This design was run with a modified .lib file in place of the original IHP SG13G2 PDK's. Gate delays, capacitances and power were changed (see the excerpt below), so these are not the results of the original IHP SG13G2. The PDK's .lef, .gds and wire RC files are unchanged.

File: src/rtl/wb_ctrl_master.sv
// wb_ctrl_master: self-running Wishbone B3 classic single-beat bus exerciser.
// After reset it writes a pass-stamped pattern to NUM_WORDS consecutive words,
// reads the block back and compares, then pauses and repeats forever.
// Mismatches and ack timeouts are reported on sticky flags; pass_o counts
// completed write/read passes.

module wb_ctrl_master #(
   parameter int unsigned STARTUP_CYCLES = 32,      // idle edges after reset before first strobe
   parameter int unsigned NUM_WORDS      = 8,       // words per pass (1..1024)
   parameter logic [11:0] BASE_ADR       = 12'h000, // byte address of word 0
   parameter int unsigned GAP_CYCLES     = 1,       // idle cycles between transactions (>=1)
   parameter int unsigned PAUSE_CYCLES   = 16,      // extra idle cycles between passes (>=1)
   parameter int unsigned TIMEOUT        = 255      // strobe cycles allowed before giving up
) (
   input  logic        clk50,
   input  logic        arst_n,
   output logic [11:0] wb_adr_o,
   output logic [31:0] wb_dat_o,
   input  logic [31:0] wb_dat_i,
   output logic        wb_we_o,
   output logic [3:0]  wb_sel_o,
   output logic        wb_stb_o,
   input  logic        wb_ack_i,
   output logic        wb_cyc_o,
   output logic        err_o,
   output logic        timeout_o,
   output logic [15:0] pass_o
);

   // ------------------------------------------------------------------
   // Sizing
   // ------------------------------------------------------------------
   localparam int unsigned WORD_W = (NUM_WORDS > 1) ? $clog2(NUM_WORDS) : 1;
   localparam int unsigned CNT_W  = 16;

   localparam logic [WORD_W-1:0] LAST_WORD    = WORD_W'(NUM_WORDS - 1);
   localparam logic [CNT_W-1:0]  STARTUP_LAST = CNT_W'(STARTUP_CYCLES - 1);
   localparam logic [CNT_W-1:0]  GAP_LAST     = CNT_W'(GAP_CYCLES - 1);
   localparam logic [CNT_W-1:0]  PAUSE_LAST   = CNT_W'(PAUSE_CYCLES - 1);
   localparam logic [CNT_W-1:0]  TMO_LAST     = CNT_W'(TIMEOUT - 1);

   typedef enum logic [2:0] {
      S_WAIT,    // startup delay after reset
      S_WR,      // write strobe for word_q
      S_WR_GAP,  // idle between writes
      S_RD,      // read strobe for word_q
      S_RD_GAP,  // idle between reads
      S_PAUSE    // idle between passes
   } state_t;

   // ------------------------------------------------------------------
   // State and datapath registers
   // ------------------------------------------------------------------
   state_t            state_q, state_d;
   logic [CNT_W-1:0]  cnt_q, cnt_d;      // delay counter, or strobe-cycle counter while strobing
   logic [WORD_W-1:0] word_q, word_d;    // word index within the pass
   logic [15:0]       pass_q, pass_d;    // completed pass count

   // Next values of the registered bus/status outputs
   logic [11:0] adr_d;
   logic [31:0] dat_d;
   logic        we_d;
   logic [3:0]  sel_d;
   logic        stb_d;
   logic        err_d;
   logic        tmo_d;

   // Strobe-phase events
   logic        strobing;
   logic        acked;
   logic        timed_out;
   logic [31:0] expected;

   // A transaction ends either on ack or when the strobe has been up TIMEOUT cycles.
   // Ack outside a strobe is ignored because strobing gates it.
   assign strobing  = (state_q == S_WR) || (state_q == S_RD);
   assign acked     = strobing && wb_ack_i;
   assign timed_out = strobing && !wb_ack_i && (cnt_q == TMO_LAST);

   // Read-back reference: the pattern written to this address in this pass.
   assign expected  = {pass_q, 4'h0, wb_adr_o};

   // Byte address of a word index, wrapping mod 4096.
   function automatic logic [11:0] word_adr(input logic [WORD_W-1:0] idx);
      return BASE_ADR + 12'({idx, 2'b00});
   endfunction

   // State register: FSM state, counters and pass count.
   // NOTE: sequential state always uses non-blocking assignments so every flop
   // samples pre-edge values regardless of block ordering.
   always_ff @(posedge clk50 or negedge arst_n) begin
      if (!arst_n) begin
         state_q <= S_WAIT;
         cnt_q   <= '0;
         word_q  <= '0;
         pass_q  <= '0;
      end else begin
         state_q <= state_d;
         cnt_q   <= cnt_d;
         word_q  <= word_d;
         pass_q  <= pass_d;
      end
   end

   // Next-state logic: sequencing through write block, read block and pause.
   // NOTE: every variable gets a default at the top of the comb block so no
   // path leaves it unassigned and no latch is inferred.
   always_comb begin
      state_d = state_q;
      cnt_d   = cnt_q + 1'b1;
      word_d  = word_q;
      pass_d  = pass_q;

      unique case (state_q)
         S_WAIT: begin
            if (cnt_q == STARTUP_LAST) begin
               state_d = S_WR;
               cnt_d   = '0;
               word_d  = '0;
            end
         end

         S_WR: begin
            if (acked || timed_out) begin
               state_d = S_WR_GAP;
               cnt_d   = '0;
            end
         end

         S_WR_GAP: begin
            if (cnt_q == GAP_LAST) begin
               cnt_d = '0;
               if (word_q == LAST_WORD) begin
                  state_d = S_RD;
                  word_d  = '0;
               end else begin
                  state_d = S_WR;
                  word_d  = word_q + 1'b1;
               end
            end
         end

         S_RD: begin
            if (acked || timed_out) begin
               state_d = S_RD_GAP;
               cnt_d   = '0;
            end
         end

         S_RD_GAP: begin
            if (cnt_q == GAP_LAST) begin
               cnt_d = '0;
               if (word_q == LAST_WORD) begin
                  // Pass complete: count it as we enter the pause.
                  state_d = S_PAUSE;
                  word_d  = '0;
                  pass_d  = pass_q + 16'd1;
               end else begin
                  state_d = S_RD;
                  word_d  = word_q + 1'b1;
               end
            end
         end

         S_PAUSE: begin
            if (cnt_q == PAUSE_LAST) begin
               state_d = S_WR;
               cnt_d   = '0;
            end
         end

         default: begin
            state_d = S_WAIT;
            cnt_d   = '0;
            word_d  = '0;
         end
      endcase
   end

   // Output logic: next bus values derived from the next state, plus sticky flags.
   always_comb begin
      adr_d = wb_adr_o;        // address holds after a transaction ends
      dat_d = '0;
      we_d  = 1'b0;
      sel_d = 4'h0;
      stb_d = 1'b0;
      err_d = err_o;
      tmo_d = timeout_o | timed_out;

      // Compare only genuinely acked reads; a timed-out read has no data.
      if ((state_q == S_RD) && acked && (wb_dat_i != expected)) begin
         err_d = 1'b1;
      end

      if (state_d == S_WR) begin
         stb_d = 1'b1;
         we_d  = 1'b1;
         sel_d = 4'hF;
         adr_d = word_adr(word_d);
         dat_d = {pass_d, 4'h0, word_adr(word_d)};
      end else if (state_d == S_RD) begin
         stb_d = 1'b1;
         sel_d = 4'hF;
         adr_d = word_adr(word_d);
      end
   end

   // Output register: all bus and status outputs come straight from flops.
   always_ff @(posedge clk50 or negedge arst_n) begin
      if (!arst_n) begin
         wb_adr_o  <= '0;
         wb_dat_o  <= '0;
         wb_we_o   <= 1'b0;
         wb_sel_o  <= '0;
         wb_stb_o  <= 1'b0;
         wb_cyc_o  <= 1'b0;
         err_o     <= 1'b0;
         timeout_o <= 1'b0;
      end else begin
         wb_adr_o  <= adr_d;
         wb_dat_o  <= dat_d;
         wb_we_o   <= we_d;
         wb_sel_o  <= sel_d;
         wb_stb_o  <= stb_d;
         wb_cyc_o  <= stb_d;   // single-beat: cycle and strobe are identical
         err_o     <= err_d;
         timeout_o <= tmo_d;
      end
   end

   assign pass_o = pass_q;

endmodule

File: config.mk
export PLATFORM = ihp-sg13g2
export DESIGN_NAME = wb_ctrl_master
export DESIGN_NICKNAME = d
export VERILOG_FILES = /design/src/rtl/wb_ctrl_master.sv
export SDC_FILE = /design/constraint.sdc
export NUM_CORES = 1
export LEC_CHECK = 0
export BUFFER_PORTS_ARGS = -buffer_cell sg13g2_buf_2
export CAP_MARGIN = 5
export CORE_ASPECT_RATIO = 1.4
export CORE_MARGIN = 30
export CORE_UTILIZATION = 30
export DETAILED_ROUTE_END_ITERATION = 12
export LIB_FILES = /design/modified/sg13g2_stdcell_typ_1p20V_25C.lib
export PLACE_DENSITY_LB_ADDON = 0.12
export SETUP_SLACK_MARGIN = 0.1
export SYNTH_ARGS = -nofsm -noshare
export SYNTH_HDL_FRONTEND = slang
export SYNTH_SLANG_ARGS = --single-unit
File: constraint.sdc
create_clock -name clk50 -period 1.12 [get_ports clk50]
set_input_delay 0.056 -clock clk50 [delete_from_list [all_inputs] [get_ports clk50]]
set_output_delay 0.056 -clock clk50 [all_outputs]
set_load 0.02 [all_outputs]
File: ihp-sg13g2_excerpts/config.mk
# Excerpt of ihp-sg13g2/config.mk
# A value set with ?= is a default, which the design's own settings replace.
export DONT_USE_CELLS += \
sg13g2_lgcp_1 \
sg13g2_sighold \
sg13g2_slgcp_1 \
sg13g2_dfrbp_2
export IO_PLACER_V ?= Metal2
export IO_PLACER_H ?= Metal3
export MIN_ROUTING_LAYER    ?= Metal2
export MAX_ROUTING_LAYER    ?= Metal5
File: ihp-sg13g2_excerpts/tech.lef
# Excerpt of ihp-sg13g2/lef/sg13g2_tech.lef
LAYER Metal1
  TYPE ROUTING ;
  DIRECTION HORIZONTAL ;
  PITCH 0.42 ;
  WIDTH 0.16 ;
END Metal1
LAYER Metal2
  TYPE ROUTING ;
  DIRECTION VERTICAL ;
  PITCH 0.48 ;
  WIDTH 0.20 ;
END Metal2
LAYER Metal3
  TYPE ROUTING ;
  DIRECTION HORIZONTAL ;
  PITCH 0.42 ;
  WIDTH 0.20 ;
END Metal3
LAYER Metal4
  TYPE ROUTING ;
  DIRECTION VERTICAL ;
  PITCH 0.48 ;
  WIDTH 0.20 ;
END Metal4
LAYER Metal5
  TYPE ROUTING ;
  DIRECTION HORIZONTAL ;
  PITCH 0.42 ;
  WIDTH 0.20 ;
END Metal5
# Excerpt of ihp-sg13g2/lef/sg13g2_stdcell.lef
SITE CoreSite
  CLASS CORE ;
  SIZE 0.48 BY 3.78 ;
END CoreSite
File: ihp-sg13g2_excerpts/setRC.tcl
# Excerpt of ihp-sg13g2/setRC.tcl
# Resistance in kohm and capacitance in pF, per um of wire. Final timing uses extracted values instead.
set_layer_rc -layer Metal2 -resistance 2.53519E-03 -capacitance 1.69121E-04
set_layer_rc -layer Metal3 -resistance 1.54329E-03 -capacitance 1.82832E-04
set_layer_rc -layer Metal4 -resistance 6.31424E-04 -capacitance 1.66454E-04
set_layer_rc -layer Metal5 -resistance 6.84051E-04 -capacitance 8.57431E-05
set_wire_rc -signal -resistance 2.07259E-03 -capacitance 1.73072E-04
set_wire_rc -clock -resistance 2.48603E-03 -capacitance 1.44812E-04
File: ihp-sg13g2_excerpts/modified/cells.lib
/* Modified .lib (not the original IHP SG13G2 values) */
/* An excerpt, not the whole library; the values are the modified ones that the flow read. Cells:
   for some kinds of gate, the type with the most total area after synthesis of run 1. Some cells of
   the worst setup path after synthesis of run 1 are included. Delay tables are given for some arcs
   of that path, cut to the rows and columns near its slews and loads. Of an arc's conditions, only
   those that set its delay on the path are kept. Further tables are examples, with their first few
   index points only. Everything else is left out. */
/* /design/modified/sg13g2_stdcell_typ_1p20V_25C.lib (modified) */
library (sg13g2_stdcell_typ_1p20V_25C) {
  delay_model : table_lookup;
  capacitive_load_unit (1,pf);
  leakage_power_unit : "1pW";
  time_unit : "1ns";
  voltage_unit : "1V";
  nom_voltage : 1.2;
  power_lut_template (POWER_7x7ds1) {
    variable_1 : input_transition_time;
    variable_2 : total_output_net_capacitance;
  }
  lu_table_template (TIMING_DELAY_7x7ds1) {
    variable_1 : input_net_transition;
    variable_2 : total_output_net_capacitance;
  }
  power_lut_template (passive_POWER_7x1ds1) {
    variable_1 : input_transition_time;
  }
  cell (sg13g2_a21oi_1) {
    area : 9.072;
    cell_leakage_power : 67.5414;
    pin (Y) {
      direction : "output";
      function : "!((A1*A2)+B1)";
    }
    pin (A1) {
      direction : "input";
      capacitance : 0.00256183;
      rise_capacitance : 0.00253803;
      fall_capacitance : 0.00258563;
    }
    pin (A2) {
      direction : "input";
      capacitance : 0.00259207;
      rise_capacitance : 0.00263145;
      fall_capacitance : 0.00255269;
    }
    pin (B1) {
      direction : "input";
      capacitance : 0.00244655;
      rise_capacitance : 0.00250648;
      fall_capacitance : 0.00238662;
    }
  }
  cell (sg13g2_a221oi_1) {
    area : 14.5152;
    pin (Y) {
      direction : "output";
      function : "!((A1*A2)+(B1*B2)+C1)";
      timing () {
        related_pin : "A1";
        timing_sense : negative_unate;
        timing_type : combinational;
        when : "(A2 * !B1 * !B2 * !C1)";
        cell_fall (TIMING_DELAY_7x7ds1) {
          index_1 ("0.0186, 0.0966");
          index_2 ("0.001, 0.0234");
          values ( \
            "0.0584948, 0.172597", \
            "0.099671, 0.220616" \
          );
        }
      }
    }
    pin (A1) {
      direction : "input";
      capacitance : 0.00252157;
      rise_capacitance : 0.00250006;
      fall_capacitance : 0.00254307;
    }
    pin (A2) {
      direction : "input";
      capacitance : 0.0025521;
      rise_capacitance : 0.00259315;
      fall_capacitance : 0.00251106;
    }
    pin (B1) {
      direction : "input";
      capacitance : 0.00248585;
      rise_capacitance : 0.00247878;
      fall_capacitance : 0.00249292;
    }
    pin (B2) {
      direction : "input";
      capacitance : 0.0025675;
      rise_capacitance : 0.00262246;
      fall_capacitance : 0.00251255;
    }
    pin (C1) {
      direction : "input";
      capacitance : 0.00242752;
      rise_capacitance : 0.00249336;
      fall_capacitance : 0.00236167;
    }
  }
  cell (sg13g2_and2_1) {
    area : 9.072;
    cell_leakage_power : 127.977;
    pin (X) {
      direction : "output";
      function : "(A*B)";
      timing () {
        related_pin : "B";
        timing_sense : positive_unate;
        timing_type : combinational;
        cell_rise (TIMING_DELAY_7x7ds1) {
          index_1 ("0.0186, 0.0966");
          index_2 ("0.001, 0.0234");
          values ( \
            "0.0467705, 0.0922066", \
            "0.0671761, 0.113133" \
          );
        }
      }
    }
    pin (A) {
      direction : "input";
      capacitance : 0.00261884;
      rise_capacitance : 0.0026207;
      fall_capacitance : 0.00261696;
    }
    pin (B) {
      direction : "input";
      capacitance : 0.0026122;
      rise_capacitance : 0.00266718;
      fall_capacitance : 0.00255722;
    }
  }
  cell (sg13g2_buf_1) {
    area : 7.2576;
    cell_leakage_power : 68.3965;
    pin (X) {
      direction : "output";
      function : "A";
      internal_power () {
        related_pin : "A";
        rise_power (POWER_7x7ds1) {
          index_1 ("0.0186, 0.0966, 0.174");
          index_2 ("0.001, 0.0234, 0.039");
          values ( \
            "0.00537155, 0.00575695, 0.00574706", \
            "0.00511647, 0.00543236, 0.00550456", \
            "0.00515218, 0.00538392, 0.00539202" \
          );
        }
      }
    }
    pin (A) {
      direction : "input";
      capacitance : 0.00244446;
      rise_capacitance : 0.00247615;
      fall_capacitance : 0.00241277;
    }
  }
  cell (sg13g2_buf_4) {
    area : 14.5152;
    pin (X) {
      direction : "output";
      function : "A";
      timing () {
        related_pin : "A";
        timing_sense : positive_unate;
        timing_type : combinational;
        cell_fall (TIMING_DELAY_7x7ds1) {
          index_1 ("0.0186, 0.0966");
          index_2 ("0.001, 0.0936, 0.156");
          values ( \
            "0.0480823, 0.0975174, 0.124785", \
            "0.0768807, 0.127092, 0.154481" \
          );
        }
      }
    }
    pin (A) {
      direction : "input";
      capacitance : 0.00399832;
      rise_capacitance : 0.00416794;
      fall_capacitance : 0.00382872;
    }
  }
  cell (sg13g2_dfrbpq_1) {
    area : 48.9888;
    cell_leakage_power : 408.413;
    pin (Q) {
      direction : "output";
      function : "IQ";
      timing () {
        related_pin : "CLK";
        timing_sense : non_unate;
        timing_type : rising_edge;
        cell_fall (TIMING_DELAY_7x7ds1) {
          index_1 ("0.0186, 0.0966");
          index_2 ("0.001, 0.0234");
          values ( \
            "0.141942, 0.192389", \
            "0.176542, 0.227105" \
          );
        }
      }
    }
    pin (CLK) {
      direction : "input";
      capacitance : 0.00318513;
      rise_capacitance : 0.00341475;
      fall_capacitance : 0.00291724;
      internal_power () {
        rise_power (passive_POWER_7x1ds1) {
          index_1 ("0.0186, 0.0966");
          values ( \
            "0.00927931, 0.00895482" \
          );
        }
      }
    }
    pin (D) {
      direction : "input";
      capacitance : 0.00163256;
      rise_capacitance : 0.00162096;
      fall_capacitance : 0.00164418;
    }
    pin (RESET_B) {
      direction : "input";
      capacitance : 0.00584966;
      rise_capacitance : 0.00586108;
      fall_capacitance : 0.00584014;
    }
    ff (IQ,IQN) {
      clear : "RESET_B'";
      clocked_on : "CLK";
      next_state : "D";
    }
  }
  cell (sg13g2_inv_1) {
    area : 5.4432;
    cell_leakage_power : 40.322;
    pin (Y) {
      direction : "output";
      function : "!(A)";
      timing () {
        related_pin : "A";
        timing_sense : negative_unate;
        timing_type : combinational;
        cell_rise (TIMING_DELAY_7x7ds1) {
          index_1 ("0.0186, 0.0966");
          index_2 ("0.001, 0.0234, 0.039");
          values ( \
            "0.0172743, 0.0713134, 0.107635", \
            "0.0334601, 0.106998, 0.144767" \
          );
        }
      }
    }
    pin (A) {
      direction : "input";
      capacitance : 0.00272408;
      rise_capacitance : 0.00277324;
      fall_capacitance : 0.00267492;
    }
  }
  cell (sg13g2_mux2_1) {
    area : 18.144;
    cell_leakage_power : 243.876;
    pin (X) {
      direction : "output";
      function : "(!S*A0)+(S*A1)";
      timing () {
        related_pin : "A0";
        timing_sense : positive_unate;
        timing_type : combinational;
        cell_rise (TIMING_DELAY_7x7ds1) {
          index_1 ("0.0186, 0.0966");
          index_2 ("0.001, 0.0234, 0.039");
          values ( \
            "0.0474351, 0.0898365, 0.116489", \
            "0.068758, 0.111359, 0.138069" \
          );
        }
      }
    }
    pin (A0) {
      direction : "input";
      capacitance : 0.00283616;
      rise_capacitance : 0.00287947;
      fall_capacitance : 0.00279284;
    }
    pin (A1) {
      direction : "input";
      capacitance : 0.0029423;
      rise_capacitance : 0.00298544;
      fall_capacitance : 0.00289917;
    }
    pin (S) {
      direction : "input";
      capacitance : 0.00515132;
      rise_capacitance : 0.00519852;
      fall_capacitance : 0.00510411;
    }
  }
  cell (sg13g2_nand4_1) {
    area : 10.8864;
    cell_leakage_power : 69.5946;
    pin (Y) {
      direction : "output";
      function : "!(A*B*C*D)";
      timing () {
        related_pin : "A";
        timing_sense : negative_unate;
        timing_type : combinational;
        cell_rise (TIMING_DELAY_7x7ds1) {
          index_1 ("0.0186, 0.0966");
          index_2 ("0.001, 0.0234, 0.039");
          values ( \
            "0.0166252, 0.055359, 0.0817333", \
            "0.0320404, 0.0817388, 0.108909" \
          );
        }
      }
    }
    pin (A) {
      direction : "input";
      capacitance : 0.00310071;
      rise_capacitance : 0.00313467;
      fall_capacitance : 0.00306675;
    }
    pin (B) {
      direction : "input";
      capacitance : 0.00325117;
      rise_capacitance : 0.00335554;
      fall_capacitance : 0.00314679;
    }
    pin (C) {
      direction : "input";
      capacitance : 0.0032714;
      rise_capacitance : 0.00338949;
      fall_capacitance : 0.0031533;
    }
    pin (D) {
      direction : "input";
      capacitance : 0.00323929;
      rise_capacitance : 0.00337097;
      fall_capacitance : 0.00310761;
    }
  }
  cell (sg13g2_nor2_1) {
    area : 7.2576;
    cell_leakage_power : 52.2418;
    pin (Y) {
      direction : "output";
      function : "!(A+B)";
    }
    pin (A) {
      direction : "input";
      capacitance : 0.00380085;
      rise_capacitance : 0.00376523;
      fall_capacitance : 0.00383647;
    }
    pin (B) {
      direction : "input";
      capacitance : 0.00364882;
      rise_capacitance : 0.00374096;
      fall_capacitance : 0.00355668;
    }
  }
  cell (sg13g2_nor4_2) {
    area : 21.7728;
    pin (Y) {
      direction : "output";
      function : "!(A+B+C+D)";
      timing () {
        related_pin : "A";
        timing_sense : negative_unate;
        timing_type : combinational;
        cell_rise (TIMING_DELAY_7x7ds1) {
          index_1 ("0.0186, 0.0966, 0.174");
          index_2 ("0.001, 0.0468");
          values ( \
            "0.0778428, 0.27028", \
            "0.095662, 0.288484", \
            "0.10732, 0.302158" \
          );
        }
      }
    }
    pin (A) {
      direction : "input";
      capacitance : 0.0071986;
      rise_capacitance : 0.00711544;
      fall_capacitance : 0.00728175;
    }
    pin (B) {
      direction : "input";
      capacitance : 0.00714645;
      rise_capacitance : 0.00712476;
      fall_capacitance : 0.00716813;
    }
    pin (C) {
      direction : "input";
      capacitance : 0.00709007;
      rise_capacitance : 0.00712519;
      fall_capacitance : 0.00705496;
    }
    pin (D) {
      direction : "input";
      capacitance : 0.00691746;
      rise_capacitance : 0.00714835;
      fall_capacitance : 0.00668658;
    }
  }
  cell (sg13g2_o21ai_1) {
    area : 9.072;
    cell_leakage_power : 77.2504;
    pin (Y) {
      direction : "output";
      function : "!((A1+A2)*B1)";
      timing () {
        related_pin : "A1";
        timing_sense : negative_unate;
        timing_type : combinational;
        cell_rise (TIMING_DELAY_7x7ds1) {
          index_1 ("0.0186, 0.0966");
          index_2 ("0.001, 0.0234, 0.039");
          values ( \
            "0.0768677, 0.257171, 0.380632", \
            "0.109651, 0.294437, 0.418223" \
          );
        }
      }
    }
    pin (A1) {
      direction : "input";
      capacitance : 0.00397843;
      rise_capacitance : 0.00408773;
      fall_capacitance : 0.00386913;
    }
    pin (A2) {
      direction : "input";
      capacitance : 0.00394191;
      rise_capacitance : 0.0041625;
      fall_capacitance : 0.00372132;
    }
    pin (B1) {
      direction : "input";
      capacitance : 0.00378736;
      rise_capacitance : 0.00389355;
      fall_capacitance : 0.00368118;
    }
  }
  cell (sg13g2_or4_1) {
    area : 14.5152;
    cell_leakage_power : 121.627;
    pin (X) {
      direction : "output";
      function : "(A+B+C+D)";
      timing () {
        related_pin : "B";
        timing_sense : positive_unate;
        timing_type : combinational;
        cell_fall (TIMING_DELAY_7x7ds1) {
          index_1 ("0.0186, 0.0966");
          index_2 ("0.001, 0.0234");
          values ( \
            "0.154126, 0.228019", \
            "0.176673, 0.2507" \
          );
        }
      }
    }
    pin (A) {
      direction : "input";
      capacitance : 0.00300191;
      rise_capacitance : 0.00301718;
      fall_capacitance : 0.00298663;
    }
    pin (B) {
      direction : "input";
      capacitance : 0.00289669;
      rise_capacitance : 0.00293741;
      fall_capacitance : 0.00285599;
    }
    pin (C) {
      direction : "input";
      capacitance : 0.00285869;
      rise_capacitance : 0.00291783;
      fall_capacitance : 0.00279957;
    }
    pin (D) {
      direction : "input";
      capacitance : 0.00276346;
      rise_capacitance : 0.00288442;
      fall_capacitance : 0.00264249;
    }
  }
  cell (sg13g2_tielo) {
    area : 7.2576;
    cell_leakage_power : 56.1126;
    pin (L_LO) {
      direction : "output";
      function : "0";
    }
  }
  cell (sg13g2_xnor2_1) {
    area : 14.5152;
    cell_leakage_power : 161.657;
    pin (Y) {
      direction : "output";
      function : "!(A^B)";
      timing () {
        related_pin : "A";
        timing_sense : non_unate;
        timing_type : combinational;
        cell_rise (TIMING_DELAY_7x7ds1) {
          index_1 ("0.0186, 0.0966, 0.174");
          index_2 ("0.001, 0.0234, 0.039");
          values ( \
            "0.0478686, 0.164045, 0.243185", \
            "0.0721053, 0.192353, 0.271814", \
            "0.0871615, 0.216803, 0.29695" \
          );
        }
      }
      internal_power () {
        related_pin : "B";
        rise_power (POWER_7x7ds1) {
          index_1 ("0.0186, 0.0966, 0.174");
          index_2 ("0.001, 0.0234, 0.039");
          values ( \
            "0.00771602, 0.00768395, 0.0075089", \
            "0.00738895, 0.00754187, 0.00750471", \
            "0.00739436, 0.00755539, 0.00750205" \
          );
        }
      }
    }
    pin (A) {
      direction : "input";
      capacitance : 0.00590288;
      rise_capacitance : 0.00593773;
      fall_capacitance : 0.00586803;
    }
    pin (B) {
      direction : "input";
      capacitance : 0.00534273;
      rise_capacitance : 0.00536509;
      fall_capacitance : 0.00532036;
    }
  }
}
The following results are with the modified .lib, not the original.
* Yosys cells after proc, flatten, opt, wreduce, memory -nomap -nowiden
Cells that the tools add are included.
Word-level totals: input bits 35, register bits 90
Operators by class: bitwise gates (word level) 1, $add $sub $neg 3, equal/unequal tests 12, reductions and logical operators 14, multiplexer cells 29
Operator list (count):
- $mux W16 | 7
- $pmux W16 S4 | 1
- $add A16 B1 Y16 const B | 2
- $mux W32 | 1
- $ne A32 B32 Y1 | 1
- $mux W3 | 10
- $mux W12 | 2
- $pmux W3 S6 | 1
- $eq A16 B4 Y1 const B | 1
- $eq A16 B5 Y1 const B | 1
- $eq A16 B8 Y1 const B | 1
- $logic_not A16 Y1 | 1
- $eq A3 B2 Y1 const B | 3
- $eq A3 B3 Y1 const B | 3
- $pmux W3 S3 | 1
- $mux W4 | 2
- $eq A3 B1 Y1 const B | 2
- $logic_and A1 B1 Y1 | 5
- $reduce_or A2 Y1 | 2
- $add A3 B1 Y3 const B | 1
- $logic_not A3 Y1 | 1
- $mux W1 | 3
- $reduce_or A3 Y1 | 1
- $logic_or A1 B1 Y1 | 2
- 4 further kinds | 4

* Depth between registers and ports, before layout
Gate-level depths: netlist of run 1.
depth in word-level cells 10, gate-level depth with buffers 8, mapped depth without buffers 6

* Least setup slack after synthesis of run 1
No wires, ideal clock.
path type register to register, from reg cnt_q[10], to reg wb_dat_o[2], stages on the path, launching flop included 9, setup time 105 ps, slack -104 ps, data arrival time 1119 ps, cells stage by stage dfrbpq_1 -> or4_1 -> or4_1 -> buf_4 -> nor2_1 -> a221oi_1 -> nor4_2 -> buf_2 -> and2_1
On the way: cells in the longest elaborated chain, start to end 7
RTL lines:
- start, declared | RTL line 55 | logic [CNT_W-1:0] cnt_q, cnt_d;
- start signal, assigned | RTL line 99 | cnt_q <= cnt_d;
- $eq A16 B8 Y1 | RTL line 78 | assign timed_out = strobing && !wb_ack_i && (cnt_q == TMO_LAST);
- $logic_and A1 B1 Y1 | RTL line 78
- $logic_or A1 B1 Y1 | RTL line 124, 144
- $mux W3, on equally long branches | RTL line 144, 124
- $pmux W3 S6 | RTL line 114 | unique case (state_q)
- $eq A3 B1 Y1 | RTL line 195 | if (state_d == S_WR) begin
- $mux W32 * | RTL line 195
- via dat_d[2] | RTL line 61 | logic [31:0] dat_d;
- end signal, assigned | RTL line 221 | wb_dat_o <= dat_d;
- end, declared | RTL line 18 | output logic [31:0] wb_dat_o,
Mark *: on every way through the listed nets, which the timed path passes. The rest lies on a longest branch. A chain may end at the register's enable or synchronous reset.

* Final worst setup path of run 1
from reg cnt_q[13], to reg wb_dat_o[17]
Same word-level chain as after synthesis.

* The excerpt's cells in the synthesized netlist of run 1
Instances and area:
- dfrbpq_1 | count 64, area of all instances 3135.3 µm²
- xnor2_1 | count 29, area of all instances 420.9 µm²
- buf_1 | count 33, area of all instances 239.5 µm²
- and2_1 | count 25, area of all instances 226.8 µm²
- nor2_1 | count 28, area of all instances 203.2 µm²
- nand4_1 | count 16, area of all instances 174.2 µm²
- or4_1 | count 9, area of all instances 130.6 µm²
- mux2_1 | count 5, area of all instances 90.7 µm²
- a21oi_1 | count 7, area of all instances 63.5 µm²
- inv_1 | count 11, area of all instances 59.9 µm²
- a221oi_1 | count 3, area of all instances 43.5 µm²
- nor4_2 | count 2, area of all instances 43.5 µm²
- o21ai_1 | count 4, area of all instances 36.3 µm²
- buf_4 | count 1, area of all instances 14.5 µm²
- tielo | count 1, area of all instances 7.3 µm²
- types not in the excerpt (15) | count 92, area of all instances 994.3 µm²
- total | count 330, area of all instances 5884.1 µm²

* Cell delays on the worst setup path before layout of run 1
No wires, ideal clock.
Launch: path type register to register, launch clock arrival 0.0000 ns
Arc by arc:
- dfrbpq_1 | pins CLK -> Q, edge in and out rise -> fall, input transition 0.0000 ns, load capacitance 0.0177 pF, cell delay 0.1713 ns, arrival at the output 0.1713 ns
- or4_1 | pins A -> X, edge in and out fall -> fall, input transition 0.0574 ns, load capacitance 0.0134 pF, cell delay 0.2103 ns, arrival at the output 0.3816 ns
- or4_1 | pins B -> X, edge in and out fall -> fall, input transition 0.0639 ns, load capacitance 0.0038 pF, cell delay 0.1766 ns, arrival at the output 0.5581 ns
- buf_4 | pins A -> X, edge in and out fall -> fall, input transition 0.0381 ns, load capacitance 0.0286 pF, cell delay 0.0701 ns, arrival at the output 0.6282 ns
- nor2_1 | pins A -> Y, edge in and out fall -> rise, input transition 0.0285 ns, load capacitance 0.0114 pF, cell delay 0.0742 ns, arrival at the output 0.7024 ns
- a221oi_1 | pins A1 -> Y, edge in and out rise -> fall, input transition 0.0812 ns, load capacitance 0.0102 pF, cell delay 0.1404 ns, arrival at the output 0.8428 ns
- nor4_2 | pins A -> Y, edge in and out fall -> rise, input transition 0.1271 ns, load capacitance 0.0058 pF, cell delay 0.1203 ns, arrival at the output 0.9632 ns
- buf_2 | pins A -> X, edge in and out rise -> rise, input transition 0.0868 ns, load capacitance 0.0267 pF, cell delay 0.0991 ns, arrival at the output 1.0622 ns
- and2_1 | pins B -> X, edge in and out rise -> rise, input transition 0.0512 ns, load capacitance 0.0016 pF, cell delay 0.0566 ns, arrival at the output 1.1188 ns
End of the path: data arrival time 1.1188 ns, required time 1.0146 ns, slack -0.1042 ns

The following results are with the modified .lib, not the original.
==> metrics.cfg, run 1 <==
[timing]
setup_ws_ps = -104.5
hold_viol_final = 0
drv_fanout = 1
period_share_pct = 109.3
maxSlewViolCount = 0
skew_ps = 8.608
fmaxAchievable_mhz = 816.6
rsz0062_at_grt = true
setup_viol = 28
tightestPinTransition_ps = 250.8
min_period_ps = 1225
maxSlewHeadroom_pct = 90.00

[worst_setup_path]
worstPathMaxFanout = 8
path_class = reg -> reg
critical_path_arrival_ps = 1350
rr_startpoint = cnt_q[13]
startpoint = cnt_q[13]
startpoint_type = register
critPathRequiredTime_ps = 1240
critPathCaptureType = register

[floorplanning]
coreArea_mm2 = 0.01919
ios = 104
dieArea_mm2 = 0.04026
start_util_pct = 30.66
die_h_um = 225.7
num_rows = 43
die_w_um = 178.4
taps = 0

[yosys]
synth_top_area_share_pct = 53.28
ys_ff_latch = 64
avgSynthCellArea_um2 = 17.83
synth_area_leaders = dfrbpq_1, xnor2_1, xor2_1
synth_area_mm2 = 0.005884
synthCells = 330
synth_top_cell_by_area = dfrbpq_1
synth_warnings = 1
synthDistinctLibCells = 30
seq_area_frac_synth_pct = 53.28

[global_routing]
grt_usage_pct = 5.165
overflow = 0
first_global_vias = 2981
grt_pass1_wl_mm = 22.32
antenna_found_initial = 0
grt_max_degree = 17

[drt]
dr.pass1.iters = 4
drtIter0Drc = 134
wl_metal4_um = 255
vias = 2867
wl_mm = 15.45
wl_metal2_mm = 8.491
drcViolationCount = 0
postRouteAntennaNets = 0
wl_metal3_mm = 6.704
wl_per_cell_um = 28.99
viasPerCell = 5.379

[clock_tree]
cts_num_sinks = 64
path_clk_slew_ps = 20
cts_root_buf = buf_8
numCtsBuffers = 17
insertion_delay_ps = 230
cts_tree = built
clockBufferDepth = 2
h-tree-depth = 4

[power_and_ir_drop]
ir_drop_v = 0.01754
p_leak_nw = 669.1
p_per_area_mw_per_mm2 = 677.6
design_power_total_mw = 5.796

[placed_design]
dpl_worst_slack_ps = -137.7
dpl.hpwl_mm = 12.45
placed_area_mm2 = 0.007312
gp_congestion = 0.5764
port_buffers = 81

[layout]
drive_gt1_share_pct = 32.83
area_growth_pct = 45.36
utilization_pct = 44.56
final_area_mm2 = 0.008553
nets = 556
num_antenna_cells = 0

[worst_hold_path]
hp-class = in -> async

[status]
status = finished, violations left
violations = max-fanout violations, negative setup slack

[run]
cap_violations = 0

-- timing repair --
| action | CTS | global route |
|---|---|---|
| hold buffers | 1 | 0 |
| endpoints found under the setup margin | 60 | 58 |
| resized for setup | 25 | 30 |
| setup buffers | 8 | 5 |
| cloned | 0 | 0 |
| endpoints found under the hold margin | 2 | 0 |
| pin swaps | 24 | 22 |
-- Yosys cell counts, drive strengths merged --
library cell	count
a21o	3
a21oi	7
a221oi	3
a22oi	1
and2	25
and3	1
and4	2
buf	36
dfrbpq	64
inv	11
mux2	5
nand2	12
nand2b	7
nand3	15
nand3b	1
nand4	16
nor2	28
nor2b	3
nor3	3
nor4	18
o21ai	4
or2	3
or3	2
or4	9
tielo	1
xnor2	29
xor2	21
-- per-stage QoR --
stage	setup TNS [ps]	hold slack (ps)	std cells
CTS	-2478	73.67	528
detailed placement	-3097	215.8	488
global placement	-2842	212.0	488
global route	-4185	79.79	533
floorplan	-1440	133.4	351
finish	-2201	71.52	533
-- path summary, 6_finish.rpt --
kind / end / slack [ps] / cells after the start
max reg2reg: wb_dat_o[17] / -100 / 9
max in group asynchronous: cnt_q[8] / 750 / 3
min: pass_o[12] / 70 / 1
max: wb_dat_o[17] / -100 / 9
min in group clk50: err_o / 140 / 7
min reg2reg: timeout_o / 230 / 1
-- metal layers --
metal	part of all wire, %	vias to the layer above	GRT usage [%]
Metal5	0	-	0
Metal4	1.7	0	0.09815
Metal3	43	38	8.013
Metal2	55	1290	13.04
Metal1	-	1539	-
-- critical path: stages (launching register included) --
cell	delay (ps)
dfrbpq_1	160
or4_1	200
buf_1	70
nor4_2	70
a21o_1	160
a221oi_1	130
nor4_2	140
buf_8	90
buf_8	60
and2_1	60
-- flip-flops by register name (all words and copies together), names as in the netlist --
register / count
word_q: 3
timeout_o: 1
wb_adr_o: 3
err_o: 1
cnt_q: 16
state_q: 3
pass_o: 16
wb_sel_o: 1
wb_we_o: 1
wb_dat_o: 19
-- power breakdown --
group	total [mW]	internal, mW	switching, mW
logic	0.148	0.0523	0.0952
registers	2.59	2.59	0
clock network	3.05	2.13	0.925
total	5.80	4.77	1.02
-- cell type report --
cell class / count / area, µm²
clock buffer: 31 / 851.0
multi-input combinational: 218 / 2584
fill: 1155 / 10640
timing repair buffer: 187 / 1749
inverter: 11 / 61.69
tie: 22 / 159.7
sequential: 64 / 3148
-- cells by family (layout without fill, tap and decap cells) --
family                    count (synthesis)  after routing  synth area share (%)
buffers and inverters                    47            229                 5.643
muxes                                     5              5                 1.542
xor gates and xnor gates                 50             50                 12.33
AOI/OAI and AO/OA                        18             18                 3.268
DFF                                      64             64                 53.28
other                                     1             22                0.1233
and+or+nand+nor                         145            145                 23.81
-- placed cells by master (no fill, tap or decap) --
master and n:
a21o_1 3, a21oi_1 2, a21oi_2 5, a221oi_1 3, a22oi_1 1, and2_1 25
and3_2 1, and4_1 1, and4_2 1, buf_1 84, buf_16 16, buf_2 101
buf_4 5, buf_8 11, dfrbpq_1 57, dfrbpq_2 7, dlygate4sd3_1 1, inv_1 10
inv_2 1, mux2_1 5, nand2_1 10, nand2_2 2, nand2b_1 7, nand3_1 15
nand3b_1 1, nand4_1 16, nor2_1 13, nor2_2 15, nor2b_1 3, nor3_1 2
nor3_2 1, nor4_1 9, nor4_2 9, o21ai_1 4, or2_1 3, or3_1 2
or4_1 9, tielo 22, xnor2_1 29, xor2_1 21
Note: power is estimated with default switching activity, not from simulation.
==> inputs of run 2 (changes only) <==
Settings changed: ABC_AREA from default to 1.
The following results are with the modified .lib, not the original.
==> run 2 against run 1 <==
The flow finishes with violations (max-fanout violations). Die area rose by 0.99%. Final area shrank 1.0%. Core utilization is 1.6 points lower. Register-to-register slack better by 190 ps. Worst setup slack better by 190 ps. Largest cell class unchanged. Highest routed layer unchanged.
==> metrics.cfg, run 2 <==
[status]
status = finished, violations left
violations = max-fanout violations

[timing]
maxSlewViolCount = 0
drv_fanout = 1
holdWs_ps = 47.86
setup_viol = 0
tightestPinTransition_ps = 267.3
min_period_ps = 1032
maxSlewHeadroom_pct = 89.34
hold_viol_final = 0
period_share_pct = 92.13
setup-tns-final_ps = 0
rsz0062_at_grt = true
fmaxAchievable_mhz = 969.1
skew_ps = 6.586

[worst_setup_path]
critPathRequiredTime_ps = 1240
r2r_setup_slack_ps = 90
worstPathMaxFanout = 5
path_class = reg -> reg
startpoint_type = register
critical_path_arrival_ps = 1150
critPathCaptureType = register
r2r_cells = 14

[drt]
wl_metal3_mm = 5.826
wl_mm = 15.52
vias = 3050
drcViolationCount = 0
wl_per_cell_um = 26.00
viasPerCell = 5.109
drtIter0Drc = 115
postRouteAntennaNets = 0
wl_metal2_mm = 9.437
wl_metal4_um = 256
dr.pass1.iters = 4

[layout]
largest_register_ffs = 19
utilization_pct = 42.93
drive_gt1_share_pct = 34.51
seq_area_mm2 = 0.003155
top_register = wb_dat_o
final_common_cell = buf_2
nets = 634
fillers = 1270
multi_input_area_mm2 = 0.002402
area_growth_pct = 41.87
final_area_mm2 = 0.008466
layout_common_cells = buf_2, buf_1, inv_1
num_antenna_cells = 0

[yosys]
synth_warnings = 1
synthDistinctLibCells = 27
avgSynthCellArea_um2 = 14.24
synth_top_cell_by_area = dfrbpq_1
yosysMostFrequentCell = inv_1
seq_area_frac_synth_pct = 52.54
ys_top_cells_by_count = inv_1, nand2_1, dfrbpq_1, nor2_1, buf_1
ys_ff_latch = 64
synth_area_mm2 = 0.005968
synth_area_leaders = dfrbpq_1, nand2_1, inv_1
synth_ff_type = dfrbpq_1
synth_top_area_share_pct = 52.54
synthCells = 419

[clock_tree]
path_clk_slew_ps = 20
cts_hold_buffers = 0
cts_num_sinks = 64
cts_tree = built
insertion_delay_ps = 230
cts_root_buf = buf_8
clockBufferDepth = 2
h-tree-depth = 4
numCtsBuffers = 17

[power_and_ir_drop]
p_sw_share_pct = 23.82
p_int_mw = 5.263
power_frac_seq_pct = 42.2
switchingPower_mw = 1.645
design_power_total_mw = 6.909
ir_drop_v = 0.008762
p_per_area_mw_per_mm2 = 816.1
clkPwrFrac_pct = 41.4
comb_power_share_pct = 16.4
p_leak_nw = 691.2

[run]
cap_violations = 0

[global_routing]
overflow = 0
antenna_found_initial = 0
first_global_vias = 3256
grt_usage_pct = 5.274
grt_pass1_wl_mm = 22.93
grt_max_degree = 17

[placed_design]
gp_congestion = 0.5394
dpl.hpwl_mm = 12.43
port_buffers = 81
placed_area_mm2 = 0.007004

[floorplanning]
start_util_pct = 30.26
die_w_um = 179.2
die_h_um = 226.9
ios = 104
dieArea_mm2 = 0.04066
coreArea_mm2 = 0.01972
num_rows = 44
taps = 0

[worst_hold_path]
hp-class = in -> async

## run 2: cell types whose count changed after synthesis, sizes merged, moves of 7 or more
cell and delta:
and2 -18, nand3 +9, xor2 -18, inv +65, nand2 +62, nand2b +11
nor4 -13, nor3 +13, nor2 +21, xnor2 -24, or4 -9, buf -7
## run 2: worst paths after layout
kind,startpoint,to
setup / recovery,cnt_q[12],wb_dat_o[27]
hold / removal,arst_n,wb_dat_o[24]
setup reg to reg,cnt_q[12],wb_dat_o[27]
hold reg to reg,err_o,err_o
max in group asynchronous,arst_n,cnt_q[2]
min in group clk50,wb_dat_i[8],err_o
## run 2: per-stage QoR
stage / std cells / setup WS (ps)
floorplan: 440 / 122.1
global placement: 537 / 4.260
detailed placement: 537 / 2.546
CTS: 581 / 55.05
global route: 597 / -36.31
finish: 597 / 88.11
## run 2: cell type report
class | count | area share [%]
tie cells | 22 | 1.886
clock buffers | 17 | 8.851
repair buffers | 169 | 18.28
inverters | 76 | 5.336
flip-flops and latches | 64 | 37.27
multi-input cells | 249 | 28.38
## run 2: cells by family after synthesis
group	count (synthesis)	synth area share [%]
buffers and inverters	105	10.55
AND/OR/NAND/NOR	219	30.98
other	1	0.1216
XOR/XNOR	8	1.946
AO/OA/AOI/OAI	22	3.861
flip-flops	64	52.54
## run 2: timing repair
action,4_1_cts,5_1_grt
setup buffers,27,16
pin swaps,16,31
endpoints found under the setup margin,35,51
gates resized for setup,46,56
## run 2: critical path, cell delays in order (launching register included)
cell and delay (ps):
dfrbpq_2 170, nor2_2 40, nand2_2 30, nor2_2 70
nand2_1 40, inv_2 40, nand2_2 40, inv_2 30
nand2b_1 40, nand2_1 20, nand3_1 60, nand2b_2 90
nor2_2 90, buf_8 80, and3_1 80
## run 2: per-layer routing
layer	global-route usage, %	part of all wire [%]
Metal3	7.566	38
Metal2	14.18	61
Metal5	0	0
Metal4	0	1.6
## run 2: power groups by stage
stage | Clock (mW) | Sequential, mW | Combinational, mW
after CTS | 2.92 | 2.92 | 1.01
final | 2.86 | 2.92 | 1.13
after global placement | 0 | 2.92 | 0.882
after detailed placement | 0 | 2.92 | 0.880
after global routing | 3.01 | 2.94 | 1.26
after floorplan | 0 | 2.93 | 0.498
==> inputs of run 3 (changes only) <==
Settings changed: ABC_AREA 1 to 0, CORE_ASPECT_RATIO 1.4 to default.
The following results are with the modified .lib, not the original.
==> run 3 against run 2 <==
The flow finishes with violations (max-fanout violations, negative setup slack). Final cell count down 8.5%. Non-clock buffer count rose by 30. Register-to-register slack worse by 260 ps. Wire length down 1.6%. Count of clock-buffer cells in the layout increased by 15. Critical path depth fell by 5. Sequential power decreased by 11%.
==> metrics.cfg, run 3 (synthesis results as in run 1) <==
[status]
status = finished, violations left
violations = max-fanout violations, negative setup slack

[layout]
layout_common_cells = buf_2, buf_1, dfrbpq_1
top_register = wb_dat_o
final_cell_count_no_fill = 546
nets = 568
drive_gt1_share_pct = 30.40
final_common_cell = buf_2
multi_input_area_mm2 = 0.002587
area_growth_pct = 46.59
largest_register_ffs = 19
fillers = 1177
seq_area_mm2 = 0.003139
num_antenna_cells = 0

[timing]
setup_viol = 39
maxSlewHeadroom_pct = 89.61
setup_ws_ps = -174.3
tightestPinTransition_ps = 260.5
drv_fanout = 1
period_share_pct = 115.6
skew_ps = 16.34
hold_viol_final = 0
rsz0062_at_grt = true
maxSlewViolCount = 0
min_period_ps = 1294
fmaxAchievable_mhz = 772.6
holdWs_ps = 143.1

[drt]
vias = 2941
drcViolationCount = 0
drtIter0Drc = 133
postRouteAntennaNets = 0
wl_mm = 15.27
viasPerCell = 5.386
wl_per_cell_um = 27.96
dr.pass1.iters = 4

[global_routing]
antenna_found_initial = 0
grt_pass1_wl_mm = 22.40
grt_max_degree = 17
grt_usage_pct = 5.133
overflow = 0
first_global_vias = 3159

[floorplanning]
coreArea_mm2 = 0.01901
taps = 0
ios = 104
start_util_pct = 30.96
dieArea_mm2 = 0.04002
die_h_um = 200.1
die_w_um = 200.1
num_rows = 36

[worst_setup_path]
critical_path_arrival_ps = 1410
startpoint_type = register
critPathCaptureType = register
worstPathMaxFanout = 8
rr_startpoint = cnt_q[14]
critPathRequiredTime_ps = 1240
path_class = reg -> reg
startpoint = cnt_q[14]

[placed_design]
dpl.hpwl_mm = 12.23
post-place-cells = 491
gp_congestion = 0.5742
port_buffers = 81

[clock_tree]
path_clk_slew_ps = 20
insertion_delay_ps = 230
cts_tree = built
numCtsBuffers = 17
h-tree-depth = 4
cts_root_buf = buf_8
clockBufferDepth = 2
cts_num_sinks = 64

[worst_hold_path]
min-delay-start = wb_dat_i[12]
hp-class = in -> reg

[power_and_ir_drop]
ir_drop_v = 0.01588
p_per_area_mw_per_mm2 = 676.5
p_leak_nw = 645.0

[run]
cap_violations = 0

run 3: final timing paths:
check / endpoint / slack [ps] / cells after the start
min in group asynchronous: wb_dat_o[17] / 300 / 2
max: wb_dat_o[29] / -170 / 9
max reg2reg: wb_dat_o[29] / -170 / 9
max in group asynchronous: wb_dat_o[21] / 460 / 4
min reg2reg: timeout_o / 230 / 1
min: err_o / 140 / 7
run 3: report_power, final:
group          internal [mW]  total, mW  switching [mW]
Sequential              2.59       2.59               0
Clock                   2.14       3.09           0.956
Combinational         0.0529      0.149          0.0963
Total                   4.78       5.84            1.05
run 3: critical path, stage by stage (launching register included):
cell and delay (ps):
dfrbpq_2 160, or4_1 210, or4_1 180, buf_4 70, o21ai_1 110, nand4_1 130, nor4_2 140, buf_8 90
buf_8 60, and2_1 50
run 3: final cells by class:
| class | instances | share of cell area [%] |
|---|---|---|
| Clock buffer | 32 | 9.950 |
| Multi-Input combinational cell | 218 | 30.00 |
| Tie cell | 22 | 1.851 |
| Sequential cell | 64 | 36.39 |
| Timing Repair Buffer | 199 | 21.10 |
| Inverter | 11 | 0.7152 |
run 3: timing repair:
item                                   4_1_cts  5_1_grt
setup buffers                               11       10
hold buffers                                 1        1
endpoints found under the hold margin        1        3
setup endpoints to repair                   60       63
pin swaps                                   21       32
resized for setup                           31       20
run 3: metrics by stage:
step / setup slack (ps) / util [%] / area, µm² / setup TNS, ps / power, mW
2_1_floorplan: -71.02 / - / 6056 / -1440 / 2.674
4_1_cts: -140.5 / 44.50 / 8459 / -3016 / 5.888
5_1_grt: -226.8 / 45.38 / 8626 / -6485 / 6.014
3_3_place_gp: -128.3 / 38.45 / 7308 / -3372 / 2.746
3_5_place_dp: -147.0 / 38.45 / 7308 / -3438 / 2.748
6_report: -174.3 / 45.38 / 8626 / -3978 / 5.836
run 3: layer usage:
layer,track usage (%),wire [µm],up-vias
Metal5,0,0,-
Metal4,0,183,0
Metal3,8.838,7278,33
Metal2,12.01,7804,1353
Metal1,-,-,1555
